`config.mk`:
```
export PLATFORM = ihp-sg13g2
export DESIGN_NAME = multicycle_control_flat
export DESIGN_NICKNAME = d
export VERILOG_FILES = /design/src/rtl/mips_ctrl_pkg.sv /design/src/rtl/multicycle_control_if.sv /design/src/rtl/mc_wait_timer.sv /design/src/rtl/multicycle_control.sv /design/src/flat_wrapper.sv
export SDC_FILE = /design/constraint.sdc
export NUM_CORES = 1
export LEC_CHECK = 0
export BUFFER_PORTS_ARGS = -buffer_cell sg13g2_buf_2
export CORE_ASPECT_RATIO = 1.1
export CORE_MARGIN = 25
export CORE_UTILIZATION = 46
export DETAILED_ROUTE_END_ITERATION = 12
export GPL_TIMING_DRIVEN = 0
export PLACE_DENSITY = 0.79
export REMOVE_ABC_BUFFERS = 1
export SETUP_SLACK_MARGIN = 0.02
export SYNTH_ARGS = -nofsm -noshare
export SYNTH_HDL_FRONTEND = slang
export SYNTH_SLANG_ARGS = --single-unit
```
`constraint.sdc`:
```
create_clock -name clk -period 4.7 [get_ports clk]
set_input_delay 1.41 -clock clk [delete_from_list [all_inputs] [get_ports clk]]
set_output_delay 1.41 -clock clk [all_outputs]
set_load 0.02 [all_outputs]
```
`src/rtl/mips_ctrl_pkg.sv`:
```
// Shared encodings for the multicycle controller: opcodes, ALU classes,
// mux selects, FSM state encoding and the per-state control word.
package mips_ctrl_pkg;

    localparam logic [5:0] OP_RTYPE = 6'h00;
    localparam logic [5:0] OP_J     = 6'h02;
    localparam logic [5:0] OP_BEQ   = 6'h04;
    localparam logic [5:0] OP_BNE   = 6'h05;
    localparam logic [5:0] OP_ADDI  = 6'h08;
    localparam logic [5:0] OP_ORI   = 6'h0d;
    localparam logic [5:0] OP_LUI   = 6'h0f;
    localparam logic [5:0] OP_LW    = 6'h23;
    localparam logic [5:0] OP_SW    = 6'h2b;

    localparam logic [2:0] ALU_ADD   = 3'b100;
    localparam logic [2:0] ALU_OR    = 3'b010;
    localparam logic [2:0] ALU_LUI   = 3'b001;
    localparam logic [2:0] ALU_SUB   = 3'b011;
    localparam logic [2:0] ALU_RTYPE = 3'b111;

    localparam logic [1:0] SRC_B_RT      = 2'b00;
    localparam logic [1:0] SRC_B_FOUR    = 2'b01;
    localparam logic [1:0] SRC_B_IMM     = 2'b10;
    localparam logic [1:0] SRC_B_IMM_SH2 = 2'b11;

    localparam logic [1:0] PC_SRC_ALU     = 2'b00;
    localparam logic [1:0] PC_SRC_ALU_OUT = 2'b01;
    localparam logic [1:0] PC_SRC_JUMP    = 2'b10;

    typedef enum logic [3:0] {
        ST_FETCH    = 4'd0,
        ST_DECODE   = 4'd1,
        ST_EXEC_R   = 4'd2,
        ST_EXEC_I   = 4'd3,
        ST_MEM_ADDR = 4'd4,
        ST_MEM_RD   = 4'd5,
        ST_MEM_WR   = 4'd6,
        ST_WB_R     = 4'd7,
        ST_WB_I     = 4'd8,
        ST_WB_MEM   = 4'd9,
        ST_BRANCH   = 4'd10,
        ST_JUMP     = 4'd11,
        ST_TRAP     = 4'd12
    } state_t;

    // Registered Moore part of the outputs; ir_write is purely the FETCH handshake.
    typedef struct packed {
        logic       pc_write;
        logic       branch_eq;
        logic       branch_ne;
        logic       i_or_d;
        logic       mem_read;
        logic       mem_write;
        logic       mem_to_reg;
        logic       reg_dst;
        logic       reg_write;
        logic       alu_src_a;
        logic [1:0] alu_src_b;
        logic [1:0] pc_src;
        logic [2:0] alu_op;
    } ctrl_t;

    // States in which the controller waits on memory and the timer runs.
    function automatic logic is_wait_state(state_t st);
        return (st == ST_FETCH) || (st == ST_MEM_RD) || (st == ST_MEM_WR);
    endfunction

    // Control word for a state; op only matters for EXEC_I and BRANCH.
    function automatic ctrl_t ctrl_for(state_t st, logic [5:0] op);
        ctrl_t c;
        c = '0;
        case (st)
            ST_FETCH: begin
                c.mem_read  = 1'b1;
                c.alu_src_b = SRC_B_FOUR;
                c.alu_op    = ALU_ADD;
                c.pc_src    = PC_SRC_ALU;
            end
            ST_DECODE: begin
                c.alu_src_b = SRC_B_IMM_SH2;
                c.alu_op    = ALU_ADD;
            end
            ST_EXEC_R: begin
                c.alu_src_a = 1'b1;
                c.alu_src_b = SRC_B_RT;
                c.alu_op    = ALU_RTYPE;
            end
            ST_EXEC_I: begin
                c.alu_src_a = 1'b1;
                c.alu_src_b = SRC_B_IMM;
                case (op)
                    OP_ORI:  c.alu_op = ALU_OR;
                    OP_LUI:  c.alu_op = ALU_LUI;
                    default: c.alu_op = ALU_ADD;
                endcase
            end
            ST_MEM_ADDR: begin
                c.alu_src_a = 1'b1;
                c.alu_src_b = SRC_B_IMM;
                c.alu_op    = ALU_ADD;
            end
            ST_MEM_RD: begin
                c.mem_read = 1'b1;
                c.i_or_d   = 1'b1;
            end
            ST_MEM_WR: begin
                c.mem_write = 1'b1;
                c.i_or_d    = 1'b1;
            end
            ST_WB_R: begin
                c.reg_dst   = 1'b1;
                c.reg_write = 1'b1;
            end
            ST_WB_I: c.reg_write = 1'b1;
            ST_WB_MEM: begin
                c.reg_write  = 1'b1;
                c.mem_to_reg = 1'b1;
            end
            ST_BRANCH: begin
                c.alu_src_a = 1'b1;
                c.alu_src_b = SRC_B_RT;
                c.alu_op    = ALU_SUB;
                c.pc_src    = PC_SRC_ALU_OUT;
                c.branch_eq = (op == OP_BEQ);
                c.branch_ne = (op == OP_BNE);
            end
            ST_JUMP: begin
                c.pc_write = 1'b1;
                c.pc_src   = PC_SRC_JUMP;
            end
            default: c = '0;
        endcase
        return c;
    endfunction

endpackage

```
`src/rtl/multicycle_control_if.sv`:
```
// Instruction/memory handshake and datapath control bundle of the controller.
interface multicycle_control_if #(
    parameter int ALU_OP_W = 3
);
    logic [5:0]          opcode_i;
    logic                mem_ready_i;
    logic                pc_write_o;
    logic                branch_eq_o;
    logic                branch_ne_o;
    logic                ir_write_o;
    logic                i_or_d_o;
    logic                mem_read_o;
    logic                mem_write_o;
    logic                mem_to_reg_o;
    logic                reg_dst_o;
    logic                reg_write_o;
    logic                alu_src_a_o;
    logic [1:0]          alu_src_b_o;
    logic [1:0]          pc_src_o;
    logic [ALU_OP_W-1:0] alu_op_o;
    logic [3:0]          state_o;
    logic                illegal_o;
    logic                timeout_o;

    modport master (
        output opcode_i, mem_ready_i,
        input  pc_write_o, branch_eq_o, branch_ne_o, ir_write_o, i_or_d_o,
               mem_read_o, mem_write_o, mem_to_reg_o, reg_dst_o, reg_write_o,
               alu_src_a_o, alu_src_b_o, pc_src_o, alu_op_o, state_o,
               illegal_o, timeout_o
    );

    modport slave (
        input  opcode_i, mem_ready_i,
        output pc_write_o, branch_eq_o, branch_ne_o, ir_write_o, i_or_d_o,
               mem_read_o, mem_write_o, mem_to_reg_o, reg_dst_o, reg_write_o,
               alu_src_a_o, alu_src_b_o, pc_src_o, alu_op_o, state_o,
               illegal_o, timeout_o
    );
endinterface

```
`src/rtl/mc_wait_timer.sv`:
```
// Memory wait-state counter. expired flags the cycle on which another
// not-ready cycle would make MEM_TIMEOUT wait cycles; ready that cycle wins.
module mc_wait_timer #(
    parameter int MEM_TIMEOUT = 15
) (
    input  logic clk,
    input  logic reset,
    input  logic clear,
    input  logic count_en,
    input  logic ready,
    output logic expired
);
    localparam logic [7:0] LIMIT = 8'(MEM_TIMEOUT - 1);

    logic [7:0] count;

    // Saturating up-count of not-ready cycles, cleared on entry to a wait state.
    always_ff @(posedge clk or posedge reset) begin
        if (reset) begin
            count <= '0;
        end else if (clear) begin
            count <= '0;
        end else if (count_en && !ready && (count != 8'hff)) begin
            count <= count + 8'd1;
        end
    end

    assign expired = count_en && !ready && (count >= LIMIT);
endmodule

```
`src/rtl/multicycle_control.sv`:
```
// Multicycle MIPS-style control FSM with memory wait timeout and
// sticky illegal/timeout traps.
module multicycle_control
    import mips_ctrl_pkg::*;
#(
    parameter int ALU_OP_W    = 3,
    parameter int MEM_TIMEOUT = 15
) (
    input logic                 clk,
    input logic                 reset,
    multicycle_control_if.slave bus
);
    state_t state_q;
    state_t state_nxt;
    ctrl_t  ctrl_q;
    logic   illegal_q;
    logic   timeout_q;
    logic   in_wait;
    logic   wait_clear;
    logic   expired;
    logic   fetch_grant;

    assign in_wait    = is_wait_state(state_q);
    assign wait_clear = is_wait_state(state_nxt) && (state_nxt != state_q);

    mc_wait_timer #(.MEM_TIMEOUT(MEM_TIMEOUT)) u_wait_timer (
        .clk     (clk),
        .reset   (reset),
        .clear   (wait_clear),
        .count_en(in_wait),
        .ready   (bus.mem_ready_i),
        .expired (expired)
    );

    // Next-state decode; memory waits fall into TRAP when the timer expires.
    always_comb begin
        state_nxt = state_q;
        case (state_q)
            ST_FETCH: begin
                if (bus.mem_ready_i) state_nxt = ST_DECODE;
                else if (expired)    state_nxt = ST_TRAP;
            end
            ST_DECODE: begin
                case (bus.opcode_i)
                    OP_RTYPE:              state_nxt = ST_EXEC_R;
                    OP_ADDI, OP_ORI, OP_LUI: state_nxt = ST_EXEC_I;
                    OP_LW, OP_SW:          state_nxt = ST_MEM_ADDR;
                    OP_BEQ, OP_BNE:        state_nxt = ST_BRANCH;
                    OP_J:                  state_nxt = ST_JUMP;
                    default:               state_nxt = ST_TRAP;
                endcase
            end
            ST_EXEC_R:   state_nxt = ST_WB_R;
            ST_EXEC_I:   state_nxt = ST_WB_I;
            ST_MEM_ADDR: state_nxt = (bus.opcode_i == OP_LW) ? ST_MEM_RD : ST_MEM_WR;
            ST_MEM_RD: begin
                if (bus.mem_ready_i) state_nxt = ST_WB_MEM;
                else if (expired)    state_nxt = ST_TRAP;
            end
            ST_MEM_WR: begin
                if (bus.mem_ready_i) state_nxt = ST_FETCH;
                else if (expired)    state_nxt = ST_TRAP;
            end
            ST_WB_R, ST_WB_I, ST_WB_MEM, ST_BRANCH, ST_JUMP: state_nxt = ST_FETCH;
            ST_TRAP:     state_nxt = ST_TRAP;
            default:     state_nxt = ST_TRAP;
        endcase
    end

    // State, registered control word and sticky trap causes.
    always_ff @(posedge clk or posedge reset) begin
        if (reset) begin
            state_q   <= ST_FETCH;
            ctrl_q    <= ctrl_for(ST_FETCH, OP_RTYPE);
            illegal_q <= 1'b0;
            timeout_q <= 1'b0;
        end else begin
            state_q <= state_nxt;
            ctrl_q  <= ctrl_for(state_nxt, bus.opcode_i);
            if (state_nxt == ST_TRAP && state_q == ST_DECODE) illegal_q <= 1'b1;
            if (state_nxt == ST_TRAP && in_wait)              timeout_q <= 1'b1;
        end
    end

    // The instruction fetch handshake is the only Mealy path; held off during reset.
    assign fetch_grant = (state_q == ST_FETCH) && bus.mem_ready_i && !reset;

    assign bus.pc_write_o   = ctrl_q.pc_write | fetch_grant;
    assign bus.ir_write_o   = fetch_grant;
    assign bus.branch_eq_o  = ctrl_q.branch_eq;
    assign bus.branch_ne_o  = ctrl_q.branch_ne;
    assign bus.i_or_d_o     = ctrl_q.i_or_d;
    assign bus.mem_read_o   = ctrl_q.mem_read;
    assign bus.mem_write_o  = ctrl_q.mem_write;
    assign bus.mem_to_reg_o = ctrl_q.mem_to_reg;
    assign bus.reg_dst_o    = ctrl_q.reg_dst;
    assign bus.reg_write_o  = ctrl_q.reg_write;
    assign bus.alu_src_a_o  = ctrl_q.alu_src_a;
    assign bus.alu_src_b_o  = ctrl_q.alu_src_b;
    assign bus.pc_src_o     = ctrl_q.pc_src;
    assign bus.alu_op_o     = ALU_OP_W'(ctrl_q.alu_op);
    assign bus.state_o      = state_q;
    assign bus.illegal_o    = illegal_q;
    assign bus.timeout_o    = timeout_q;
endmodule

```
`src/flat_wrapper.sv`:
```
// flat-port wrapper written by rule: the top's interface ports become plain ports
module multicycle_control_flat import mips_ctrl_pkg::*;
#(
    parameter int ALU_OP_W    = 3,
    parameter int MEM_TIMEOUT = 15
)
  (clk, reset, bus_opcode_i, bus_mem_ready_i, bus_pc_write_o, bus_branch_eq_o, bus_branch_ne_o, bus_ir_write_o, bus_i_or_d_o, bus_mem_read_o, bus_mem_write_o, bus_mem_to_reg_o, bus_reg_dst_o, bus_reg_write_o, bus_alu_src_a_o, bus_alu_src_b_o, bus_pc_src_o, bus_alu_op_o, bus_state_o, bus_illegal_o, bus_timeout_o);
  multicycle_control_if #(.ALU_OP_W(ALU_OP_W)) bus_i ();
  input logic clk;
  input logic reset;
  input wire logic [$bits(bus_i.opcode_i)-1:0] bus_opcode_i;
  input wire logic [$bits(bus_i.mem_ready_i)-1:0] bus_mem_ready_i;
  output wire logic [$bits(bus_i.pc_write_o)-1:0] bus_pc_write_o;
  output wire logic [$bits(bus_i.branch_eq_o)-1:0] bus_branch_eq_o;
  output wire logic [$bits(bus_i.branch_ne_o)-1:0] bus_branch_ne_o;
  output wire logic [$bits(bus_i.ir_write_o)-1:0] bus_ir_write_o;
  output wire logic [$bits(bus_i.i_or_d_o)-1:0] bus_i_or_d_o;
  output wire logic [$bits(bus_i.mem_read_o)-1:0] bus_mem_read_o;
  output wire logic [$bits(bus_i.mem_write_o)-1:0] bus_mem_write_o;
  output wire logic [$bits(bus_i.mem_to_reg_o)-1:0] bus_mem_to_reg_o;
  output wire logic [$bits(bus_i.reg_dst_o)-1:0] bus_reg_dst_o;
  output wire logic [$bits(bus_i.reg_write_o)-1:0] bus_reg_write_o;
  output wire logic [$bits(bus_i.alu_src_a_o)-1:0] bus_alu_src_a_o;
  output wire logic [$bits(bus_i.alu_src_b_o)-1:0] bus_alu_src_b_o;
  output wire logic [$bits(bus_i.pc_src_o)-1:0] bus_pc_src_o;
  output wire logic [$bits(bus_i.alu_op_o)-1:0] bus_alu_op_o;
  output wire logic [$bits(bus_i.state_o)-1:0] bus_state_o;
  output wire logic [$bits(bus_i.illegal_o)-1:0] bus_illegal_o;
  output wire logic [$bits(bus_i.timeout_o)-1:0] bus_timeout_o;
  assign bus_i.opcode_i = bus_opcode_i;
  assign bus_i.mem_ready_i = bus_mem_ready_i;
  assign bus_pc_write_o = bus_i.pc_write_o;
  assign bus_branch_eq_o = bus_i.branch_eq_o;
  assign bus_branch_ne_o = bus_i.branch_ne_o;
  assign bus_ir_write_o = bus_i.ir_write_o;
  assign bus_i_or_d_o = bus_i.i_or_d_o;
  assign bus_mem_read_o = bus_i.mem_read_o;
  assign bus_mem_write_o = bus_i.mem_write_o;
  assign bus_mem_to_reg_o = bus_i.mem_to_reg_o;
  assign bus_reg_dst_o = bus_i.reg_dst_o;
  assign bus_reg_write_o = bus_i.reg_write_o;
  assign bus_alu_src_a_o = bus_i.alu_src_a_o;
  assign bus_alu_src_b_o = bus_i.alu_src_b_o;
  assign bus_pc_src_o = bus_i.pc_src_o;
  assign bus_alu_op_o = bus_i.alu_op_o;
  assign bus_state_o = bus_i.state_o;
  assign bus_illegal_o = bus_i.illegal_o;
  assign bus_timeout_o = bus_i.timeout_o;
  multicycle_control #(.ALU_OP_W(ALU_OP_W), .MEM_TIMEOUT(MEM_TIMEOUT)) u_core (.clk(clk), .reset(reset), .bus(bus_i));
endmodule
```
# ---- Word level (Yosys, flattened, before mapping)
# Index checks and enable logic that the tools add are counted.
dict set report totals {
  mem_count 0
  elab_cells 103
  latchBits 0
  input_bits 9
  mem_bits_rw 0
  output_inout_bits 24
  regBits 31
  romBits 0
}
dict set report classes {
  order_cmp 1
  n_eq_ne 33
  muxes 22
  div 0
  n_shift 0
  n_addsub 1
  multipliers 0
  bitwise_logic 1
  reduce_logical 28
}
# op count
set op_table {}
lappend op_table {{4-bit equality test (second input constant)} 9}
lappend op_table {{4-bit by 3-bit equality test with 1-bit output (second input constant)} 8}
lappend op_table {{4-bit one-hot mux with 8 select lines} 1}
lappend op_table {{4-bit one-hot mux with 5 select lines} 1}
lappend op_table {{6-bit by 4-bit equality test with 1-bit output (second input constant)} 3}
lappend op_table {{4-bit by 2-bit equality test with 1-bit output (second input constant)} 4}
lappend op_table {{4-bit two-way mux} 4}
lappend op_table {{8-bit two-way mux} 2}
lappend op_table {{6-bit by 3-bit equality test with 1-bit output (second input constant)} 2}
lappend op_table {{6-bit equality test (second input constant)} 2}
lappend op_table {{3-bit one-hot mux with 4 select lines} 1}
lappend op_table {{2-bit OR reduction} 5}
lappend op_table {{3-bit OR reduction} 3}
lappend op_table {{8-bit by 1-bit adder with 8-bit output (second input constant)} 1}
lappend op_table {{4-bit by 1-bit equality test with 1-bit output (second input constant)} 2}
lappend op_table {{8-bit by 4-bit >= comparator with 1-bit output (second input constant)} 1}
lappend op_table {{1-bit logical AND} 8}
lappend op_table {{4-bit zero test} 2}
lappend op_table {{1-bit two-way mux} 8}
lappend op_table {{8-bit inequality test (second input constant)} 1}
lappend op_table {{6-bit by 2-bit equality test with 1-bit output (second input constant)} 1}
lappend op_table {{6-bit zero test} 1}
lappend op_table {{2-bit one-hot mux with 3 select lines} 1}
lappend op_table {{3-bit one-hot mux with 2 select lines} 1}
lappend op_table {{other kinds (9)} 14}

# ---- Longest topological paths before layout
# Gate-level depths: netlist of the first run.
dict set report depth {
  ltp_word 13
  ltp_mapped 10
  mapped_depth_nobuf 8
}

# ---- Modules after synthesis
# Synthesis of the first run repeated with hierarchy kept, for this count alone.
dict set report hier_totals {
  cells_unflattened 214
  area_unflattened_um2 3343.8
}
# mod area_each_um2 n_inst cells_each seq_area_each_um2
set modules_own_cells {}
lappend modules_own_cells {multicycle_control 2570.9 1 165 1077.8}
lappend modules_own_cells {mc_wait_timer 772.9 1 49 391.9}

# ---- Least setup slack after synthesis of the first run
# OpenSTA, ideal clock, no wires.
dict set report synth_timing {
  path_kind {in2out}
  start {input bus_mem_ready_i}
  end {output bus_pc_write_o}
  t_required_ns 3.290
  arrival_ns 1.874
  path_buffers 0
  slack_ns 1.416
  stages 3
  cell_sequence {nand3b_1 -> nor2_1 -> or2_1}
}
dict set report synth_between {
  elab_chain_cells 3
}
# element line_no
set synth_lines {}
lappend synth_lines {{start, declared} flat_wrapper.sv:12} ;# input wire logic [$bits(bus_i.mem_ready_i)-1:0] bus_mem_ready_i;
lappend synth_lines {{1-bit logical AND (2 in series)} multicycle_control.sv:86} ;# assign fetch_grant = (state_q == ST_FETCH) && bus.mem_ready_i && !reset;
lappend synth_lines {{named net bus_ir_write_o} flat_wrapper.sv:16} ;# output wire logic [$bits(bus_i.ir_write_o)-1:0] bus_ir_write_o;
lappend synth_lines {{1-bit OR} multicycle_control.sv:88} ;# assign bus.pc_write_o = ctrl_q.pc_write | fetch_grant;
lappend synth_lines {{end, declared} flat_wrapper.sv:13} ;# output wire logic [$bits(bus_i.pc_write_o)-1:0] bus_pc_write_o;
# The timed path passes the listed nets, and every way through them passes these cells.

# ---- Worst setup path in the final report of the first run
dict set report layout_timing {
  start {input bus_mem_ready_i}
  end {output bus_pc_write_o}
}
dict set report layout_between {
  elab_chain_cells 3
}
# element line_no
set layout_lines {}
lappend layout_lines {{1-bit logical AND (2 in series)} multicycle_control.sv:86}
lappend layout_lines {{1-bit OR} multicycle_control.sv:88}
# Every way passes these cells.

==> metrics.cfg, run 1 <==
[outcome]
status=complete, no violations

[sta]
finalMaxSlewViolations=0
hold_viol=0
finalSetupTns_ns=0
max_clock_freq_ghz=0.296
period_share_pct=71.9
maxSlewHeadroom_pct=78.6
period_needed_ns=3.38
skew_ns=0.00421
setup_viol=0
worst-slew-pin-transition_ns=0.536
rsz0062_at_grt=no
drv_fanout=0

[worst_setup_path]
crit_path_cell_trace=buf_2 -> nand3b_1 -> nor2_1 -> or2_1 -> buf_2
cpMaxStageDelayCell=nand3b_1
crit_top_cell=buf_2
cp.required_ns=3.29
rr_endpoint=u_core.u_wait_timer.count[6]
endpoint=bus_pc_write_o
cp_num_buf_inv=2
r2r_setup_slack_ns=2.61
cp-start-kind=input pin
critical_path.top_delay_family=simple AND/OR/NAND/NOR gates
cpPeakStageDelay_ns=0.16
crit_arrival_ns=1.97
cp-end-kind=output port
cp.depth=5
r2r-start=u_core.bus.state_o[1]
path_class=input pin to output port
worstPathMaxFanout=5
worstRegToRegCells=9
crit_start=bus_mem_ready_i

[floorplanning]
io_pins=33
n_tap_cell=0
die-width_um=129
dieArea_mm2=0.0177
die_height_um=137
initial_utilization_pct=48.6
rows=22
fp.coreArea_mm2=0.00655

[grt]
grt_util_metal2_pct=11.4
grt_remaining_overflow=0
grt_max_degree=9
global_route.usage.metal4_pct=0.201
grt_antenna_before_repair=0
grt_use_metal3_pct=7.50
gr-max-usage-layer=Metal2
grt_pass1_vias=1540
grt_pass1_wl_um=9220
grtUsageTotal_pct=4.69

[power]
pwr-share-seq_pct=70.2
p_sw_share_pct=13.9
switchingPower_w=0.0000667
leakage_nw=200
p_comb_share_pct=3.1
power_density_mw_per_mm2=135
power_w=0.000480
ir_drop_uv=1130
clkPwrFrac_pct=26.7
p_int_w=0.000413

[route]
final_antenna_net_count=0
vias_per_cell=6.05
routed_wl_um=5700
wl_per_cell_um=22.7
vias=1518
remaining_drc_errors=0
firstDrtPassIters=4
initialDrtViolationCount=87

[finish]
fillCellCount=379
layout-drive-gt1-share_pct=19.5
multi_input_area_mm2=0.00144
antenna_cells=0
area_growth_pct=11.8
seq_area_mm2=0.00147
nets=260

[yosys]
synth_seq_cells=30
synth_comb_area_leader=simple AND/OR/NAND/NOR gates
synth_cell_types=34
yosys_warnings=1
yosysTopAreaCell=dfrbpq_1
synthesis.area_mm2=0.00318
synth_compound_area_share_pct=8.73
yosys.area_share.xor_xnor_pct=4.11
synth-seq-area-share_pct=46.2
synth_cells=202
avgSynthCellArea_um2=15.7
synthSimpleGateAreaFrac_pct=31.7
synth_top_area_share_pct=46.2
synthMuxAreaShare_pct=0.628
synthTopCellsByArea=dfrbpq_1 46%, nor2_1 4.8%, xnor2_1 4.1%

[clock_network]
clk_path_buf_depth=2
postCtsResizedCells=0
holdBufCountCts=0
htreeDepth=3
cts_setup_buffers=0
clock_latency_ns=0.22
cts_tree=built
clk_pin_slew_ns=0.03
cts_buffers=9
cts_root_buf=buf_4
cts.sinks=30

[job]
maxCapViolCount=0

[place]
dp_hpwl_um=4440
port_buffers=32
place_congestion=0.484

[min_path]
worstHoldPathType=register to register

==> power groups by stage <==
stage / logic, W / registers [W] / clock network, W
2_1_floorplan: 0.00000696 / 0.000341 / 0
3_3_place_gp: 0.0000130 / 0.000341 / 0
3_5_place_dp: 0.0000146 / 0.000341 / 0
4_1_cts: 0.0000146 / 0.000337 / 0.000133
5_1_grt: 0.0000163 / 0.000337 / 0.000144
6_report: 0.0000148 / 0.000337 / 0.000128
==> state kept, by name (all words and copies together) (netlist names) <==
| signal | flops |
|---|---|
| u_core.bus.alu_op_o | 3 |
| u_core.bus.alu_src_a_o | 1 |
| u_core.bus.alu_src_b_o | 2 |
| u_core.bus.branch_eq_o | 1 |
| u_core.bus.branch_ne_o | 1 |
| u_core.bus.i_or_d_o | 1 |
| u_core.bus.illegal_o | 1 |
| u_core.bus.mem_read_o | 1 |
| u_core.bus.mem_to_reg_o | 1 |
| u_core.bus.mem_write_o | 1 |
| u_core.bus.pc_src_o | 2 |
| u_core.bus.reg_dst_o | 1 |
| u_core.bus.reg_write_o | 1 |
| u_core.bus.state_o | 4 |
| u_core.bus.timeout_o | 1 |
| u_core.u_wait_timer.count | 8 |
==> stage by stage <==
stage	area [um^2]	util, %	instances	hold WS, ns	setup WS [ns]
2_1_floorplan	2990	-	190	0.283	1.42
3_3_place_gp	3280	50.1	222	0.296	1.33
3_5_place_dp	3410	52.1	240	0.299	1.30
4_1_cts	3550	54.3	251	0.313	1.30
5_1_grt	3550	54.3	251	0.332	1.22
6_report	3550	54.3	251	0.307	1.32
==> synthesized netlist by cell type (all sizes together) <==
cell type	n
nand3b	2
nor4	5
o21ai	10
a21oi	9
dfrbpq	30
a21o	2
nand3	8
a22oi	2
xnor2	9
a221oi	4
and2	6
nand2	17
or3	2
or2	11
nor2b	3
nand4	8
and3	5
nand2b	6
and4	2
nor3	10
mux2	1
inv	16
nor2	22
buf	12
==> placed cells by master (no fill, tap or decap), types with 4 or more instances in the layout <==
cell type / synthesis / final
a21oi_1: 9 / 9
a221oi_1: 4 / 4
and2_1: 6 / 6
and3_1: 5 / 5
buf_1: 3 / 18
buf_2: 4 / 32
buf_4: 1 / 9
dfrbpq_1: 30 / 30
inv_1: 16 / 18
nand2_1: 17 / 17
nand2b_1: 5 / 5
nand3_1: 8 / 8
nand4_1: 8 / 8
nor2_1: 21 / 21
nor3_1: 8 / 8
nor4_1: 4 / 4
o21ai_1: 10 / 10
or2_1: 10 / 10
xnor2_1: 9 / 9
==> how the worst min path moves through the flow <==
stage                                  from                            to  slack (ns)  cells after the start
2_1_floorplan  u_core.u_wait_timer.count[7]  u_core.u_wait_timer.count[7]        0.28                      2
3_3_place_gp           u_core.bus.timeout_o          u_core.bus.timeout_o        0.30                      1
3_5_place_dp           u_core.bus.illegal_o          u_core.bus.illegal_o        0.30                      1
4_1_cts                u_core.bus.illegal_o          u_core.bus.illegal_o        0.31                      1
5_1_grt                u_core.bus.timeout_o          u_core.bus.timeout_o        0.33                      1
6_report               u_core.bus.illegal_o          u_core.bus.illegal_o        0.31                      1
==> worst register-to-register path, delay by kind of cell, from the launching register on <==
family | cells | stage delay (ns)
AOI/OAI and AO/OA | 3 | 0.75
buffers and inverters | 3 | 0.60
DFF | 1 | 0.17
and+or+nand+nor | 3 | 0.45
==> area by class of cell <==
class	count	area share, %
Clock buffer	9	3.68
Inverter	16	2.45
Timing Repair Buffer	50	11.8
Clock inverter	2	0.306
Sequential cell	30	41.3
Multi-Input combinational cell	144	40.4
==> layer usage <==
layer / wire length (um) / share of wire, %
Metal2: 2950 / 52
Metal5: 6 / 0.11
Metal4: 211 / 3.7
Metal3: 2530 / 44
==> kinds of logic after synthesis <==
logic type | Yosys count
AOI/OAI and AO/OA | 27
xor gates and xnor gates | 9
buffers and inverters | 28
DFF | 30
muxes | 1
and+or+nand+nor | 107
No activity file was read; power rests on OpenSTA's default activity.
==> inputs of run 2 (changes only) <==
Settings changed: ABC_AREA from default to 1, PLACE_DENSITY 0.79 to 0.83.
Clock period 4.7 ns to 3.1 ns, I/O delays scaled along.
==> metrics.cfg, run 2 <==
[outcome]
status=complete, no violations

[clock_network]
cts.sinks=30
htreeDepth=3
holdBufCountCts=0
clk_pin_slew_ns=0.04
postCtsResizedCells=0
clk_path_buf_depth=2
cts_root_buf=buf_4
cts_buffers=9
clock_latency_ns=0.22
cts_tree=built
cts_setup_buffers=0

[finish]
final_cell_mix=51 x nand2_1, 32 x buf_2, 30 x inv_1, 30 x dfrbpq_1, 24 x nor2_1
area_growth_pct=14.7
antenna_cells=0
layout-drive-gt1-share_pct=26.1
final_common_cell=nand2_1
nets=270
regMostFlops=u_core.u_wait_timer.count
largest_reg_flops=8

[grt]
grt_max_degree=9
grt_antenna_before_repair=0
global_route.usage.metal4_pct=0.165
gr-max-usage-layer=Metal2
grt_pass1_wl_um=8640
grt_pass1_vias=1434
grt_remaining_overflow=0
grt_util_metal2_pct=13.5
grt_use_metal3_pct=6.15
grtUsageTotal_pct=4.71

[worst_setup_path]
path_class=input pin to output port
worstPathMaxFanout=5
cpMaxStageDelayCell=nand3_1
cp-end-kind=output port
rr_endpoint=u_core.u_wait_timer.count[2]
cp.depth=7
crit_path_cell_trace=buf_2 -> inv_2 -> nand3_1 -> nand3_1 -> nor2_1 -> or2_1 -> buf_2
endpoint=bus_pc_write_o
crit_start=bus_mem_ready_i
r2r_setup_slack_ns=1.27
cp-start-kind=input pin
worstRegToRegCells=10
crit_arrival_ns=1.64
cp.required_ns=2.17
critical_path.top_delay_family=simple AND/OR/NAND/NOR gates
cp_num_buf_inv=3
cpPeakStageDelay_ns=0.21
r2r-start=u_core.bus.state_o[2]

[floorplanning]
dieArea_mm2=0.0172
initial_utilization_pct=47.4
io_pins=33
die_height_um=135
n_tap_cell=0
fp.coreArea_mm2=0.00639
rows=22
die-width_um=127

[sta]
drv_fanout=0
fin_ws_ns=0.526
rsz0062_at_grt=no
maxSlewHeadroom_pct=81.2
finalSetupTns_ns=0
hold_viol=0
max_clock_freq_ghz=0.389
period_share_pct=83.0
worst-slew-pin-transition_ns=0.472
skew_ns=0.00599
period_needed_ns=2.57
finalMaxSlewViolations=0
setup_viol=0

[job]
maxCapViolCount=0

[route]
vias_per_cell=5.31
firstDrtPassIters=4
initialDrtViolationCount=83
wl_per_cell_um=20.6
remaining_drc_errors=0
routed_wl_um=5370
final_antenna_net_count=0
vias=1386

[yosys]
yosys.cell_count.top_type=nand2_1
synth-seq-area-share_pct=48.6
synth_cell_types=24
synthesis.area_mm2=0.00303
synth_cells=214
avgSynthCellArea_um2=14.1
yosys_warnings=1
yosysTopAreaCell=dfrbpq_1
synthTopCellsByArea=dfrbpq_1 49%, nand2_1 12%, nor2_1 5.8%
yosys-top-cells-count=51 x nand2_1, 30 x dfrbpq_1, 28 x inv_1, 24 x nor2_1, 16 x nand3_1
synth_top_area_share_pct=48.6
synth_top_flop_cell=dfrbpq_1
synth_seq_cells=30

[place]
port_buffers=32
pre_cts_ws_ns=0.519
dp_hpwl_um=4480
place_congestion=0.491

[power]
leakage_nw=197
ir_drop_uv=3790
power_density_mw_per_mm2=442

[min_path]
worstHoldPathType=register to register

-- run 2: cell count changes after synthesis, moves of 7 or more --
| cell | previous run | this run |
|---|---|---|
| nand2_1 | 17 | 51 |
| inv_1 | 16 | 28 |
| or2_1 | 10 | 1 |
| a21oi_2 | 0 | 8 |
| nand2_2 | 0 | 8 |
| nand3_1 | 8 | 16 |
| nand4_1 | 8 | 1 |
| o21ai_1 | 10 | 3 |
-- run 2: cells by family after synthesis --
group                  after synthesis  share of synthesized area, %
XOR/XNOR                             6                          2.88
flip-flops                          30                          48.6
AO/OA/AOI/OAI                       18                          6.95
buffers and inverters               33                          6.89
AND/OR/NAND/NOR                    127                          34.7
-- run 2: how the worst min path moves through the flow --
stage,start,endpoint,cells past startpoint
3_5_place_dp,u_core.bus.illegal_o,u_core.bus.illegal_o,1
4_1_cts,u_core.bus.illegal_o,u_core.bus.illegal_o,1
5_1_grt,u_core.bus.illegal_o,u_core.bus.illegal_o,1
2_1_floorplan,u_core.u_wait_timer.count[7],u_core.u_wait_timer.count[7],2
6_report,u_core.bus.illegal_o,u_core.bus.illegal_o,1
3_3_place_gp,u_core.bus.illegal_o,u_core.bus.illegal_o,1
-- run 2: stage by stage --
step / instance area (um^2) / total power, W / hold slack, ns / utilization, % / instances
2_1_floorplan: 3000 / 0.00117 / 0.286 / - / 213
5_1_grt: 3470 / 0.00164 / 0.309 / 54.3 / 261
6_report: 3470 / 0.00153 / 0.286 / 54.3 / 261
3_5_place_dp: 3330 / 0.00135 / 0.278 / 52.1 / 250
4_1_cts: 3470 / 0.00155 / 0.291 / 54.3 / 261
3_3_place_gp: 3290 / 0.00134 / 0.273 / 51.6 / 245
-- run 2: per-layer routing --
layer	routed length (um)	vias up
Metal5	0	-
Metal4	150	0
Metal3	1910	26
Metal2	3320	576
Metal1	-	784
-- run 2: area by class of cell --
type                    count  area (um^2)
repair buffers             37          327
clock inverters             2         10.9
clock buffers               9          131
fillers                   384         2920
flip-flops and latches     30         1470
multi-input cells         151         1350
inverters                  32          185
-- run 2: where the power goes --
| part | switching [W] | internal, W |
|---|---|---|
| Combinational | 0.000404 | 0.000207 |
| Sequential | 0.0000433 | 0.000685 |
| Clock | 0.0000854 | 0.000108 |
| Total | 0.000533 | 0.000999 |
==> inputs of run 3 (changes only) <==
Clock period 3.1 ns to 2.07 ns, I/O delays scaled along.
==> metrics.cfg, run 3 (synthesis results as in run 2) <==
[outcome]
status=complete, no violations

[sta]
period_share_pct=93.4
hold_viol=0
rsz0062_at_grt=no
finalMaxSlewViolations=0
worst-slew-pin-transition_ns=0.215
period_needed_ns=1.93
maxSlewHeadroom_pct=91.4
drv_fanout=0
max_clock_freq_ghz=0.517
timing.hold.ws_ns=0.286
setup_viol=0
fin_ws_ns=0.137
skew_ns=0.00491

[finish]
regMostFlops=u_core.u_wait_timer.count
final_common_cell=nand2_1
antenna_cells=0
layout-drive-gt1-share_pct=27.7
fin_cells=264
final_cell_mix=51 x nand2_1, 32 x buf_2, 30 x inv_1, 26 x dfrbpq_1, 24 x nor2_1
nets=273
largest_reg_flops=8
area_growth_pct=15.9

[worst_setup_path]
critical_path.top_delay_family=simple AND/OR/NAND/NOR gates
worstPathMaxFanout=7
cp-start-kind=register
cp_num_buf_inv=2
cp.required_ns=1.45
cp-end-kind=output port
path_class=register to output port
crit_path_cell_trace=inv_4 -> nor2_2 -> nand2_2 -> nand3_1 -> nand3_1 -> nand3_1 -> nor2_1 -> or2_1 -> buf_2
cpPeakStageDelay_ns=0.24
crit_arrival_ns=1.31
crit_top_cell=nand3_1
cpMaxStageDelayCell=dfrbpq_2

[route]
remaining_drc_errors=0
wl_per_cell_um=20.5
initialDrtViolationCount=93
final_antenna_net_count=0
vias_per_cell=5.41
firstDrtPassIters=4
vias=1427
routed_wl_um=5430

[clock_network]
cts_tree=built
clk_path_buf_depth=2
cts.sinks=30
htreeDepth=3
cts_buffers=9
clk_pin_slew_ns=0.04
holdBufCountCts=0
clock_latency_ns=0.22
cts_root_buf=buf_4

[floorplanning]
dieArea_mm2=0.0172
die_height_um=135
fp.coreArea_mm2=0.00639
n_tap_cell=0
rows=22
die-width_um=127
io_pins=33
initial_utilization_pct=47.4

[power]
ir_drop_uv=8180
leakage_nw=195
power_density_mw_per_mm2=667

[place]
dp.cells=250
pre_cts_ws_ns=-0.118
port_buffers=32
place_congestion=0.491
dp_hpwl_um=4480

[grt]
grt_max_degree=9
grt_remaining_overflow=0
grtUsageTotal_pct=4.71
grt_antenna_before_repair=0
grt_pass1_wl_um=8640
grt_pass1_vias=1434

[min_path]
worstHoldPathType=register to register

[job]
maxCapViolCount=0

[run 3: changes by cell type in the layout (fill, tap and decap cells not counted), sizes merged]
cell	delta
buf	+3
[run 3: repair_timing]
item / in CTS / in global routing
setup buffers: 0 / 3
resized for setup: 0 / 4
endpoints found under the setup margin: 0 / 10
hold endpoints to repair: 0 / 0
[run 3: final cells by class]
cell class / instances / area (um^2)
timing repair buffer: 40 / 356
clock buffer: 9 / 131
clock inverter: 2 / 10.9
fill: 380 / 2880
sequential: 30 / 1480
inverter: 32 / 185
multi-input combinational: 151 / 1350
[run 3: final timing paths]
path                                                      to  cells past startpoint                  start  slack, ns
worst min-delay path                    u_core.bus.illegal_o                      1   u_core.bus.illegal_o       0.29
worst min register to register          u_core.bus.illegal_o                      1   u_core.bus.illegal_o       0.29
worst max-delay path                          bus_pc_write_o                      9  u_core.bus.state_o[2]       0.14
min in group asynchronous              u_core.bus.state_o[2]                      3                  reset       0.77
max in group asynchronous             u_core.bus.pc_src_o[0]                      5                  reset       0.82
worst max register to register  u_core.u_wait_timer.count[2]                     15  u_core.bus.state_o[2]       0.42
[run 3: stage by stage]
| step | utilization, % | setup TNS (ns) | power (W) | cell area, um^2 |
|---|---|---|---|---|
| 2_1_floorplan | - | 0 | 0.00175 | 3000 |
| 3_3_place_gp | 51.6 | -0.604 | 0.00200 | 3290 |
| 3_5_place_dp | 52.1 | -0.870 | 0.00202 | 3330 |
| 4_1_cts | 54.3 | 0 | 0.00231 | 3470 |
| 5_1_grt | 54.9 | 0 | 0.00250 | 3510 |
| 6_report | 54.9 | 0 | 0.00234 | 3510 |
[run 3: routing by layer]
layer   wire [um]  global-route usage, %  share of wire, %
Metal5          0                      0                 0
Metal4        195                  0.165               3.6
Metal3       1930                   6.15                36
Metal2       3300                   13.5                61
[run 3: where the power goes]
group	internal, W	switching, W	total (W)
clock network	0.000161	0.000128	0.000290
logic	0.000337	0.000615	0.000951
registers	0.00103	0.0000648	0.00110
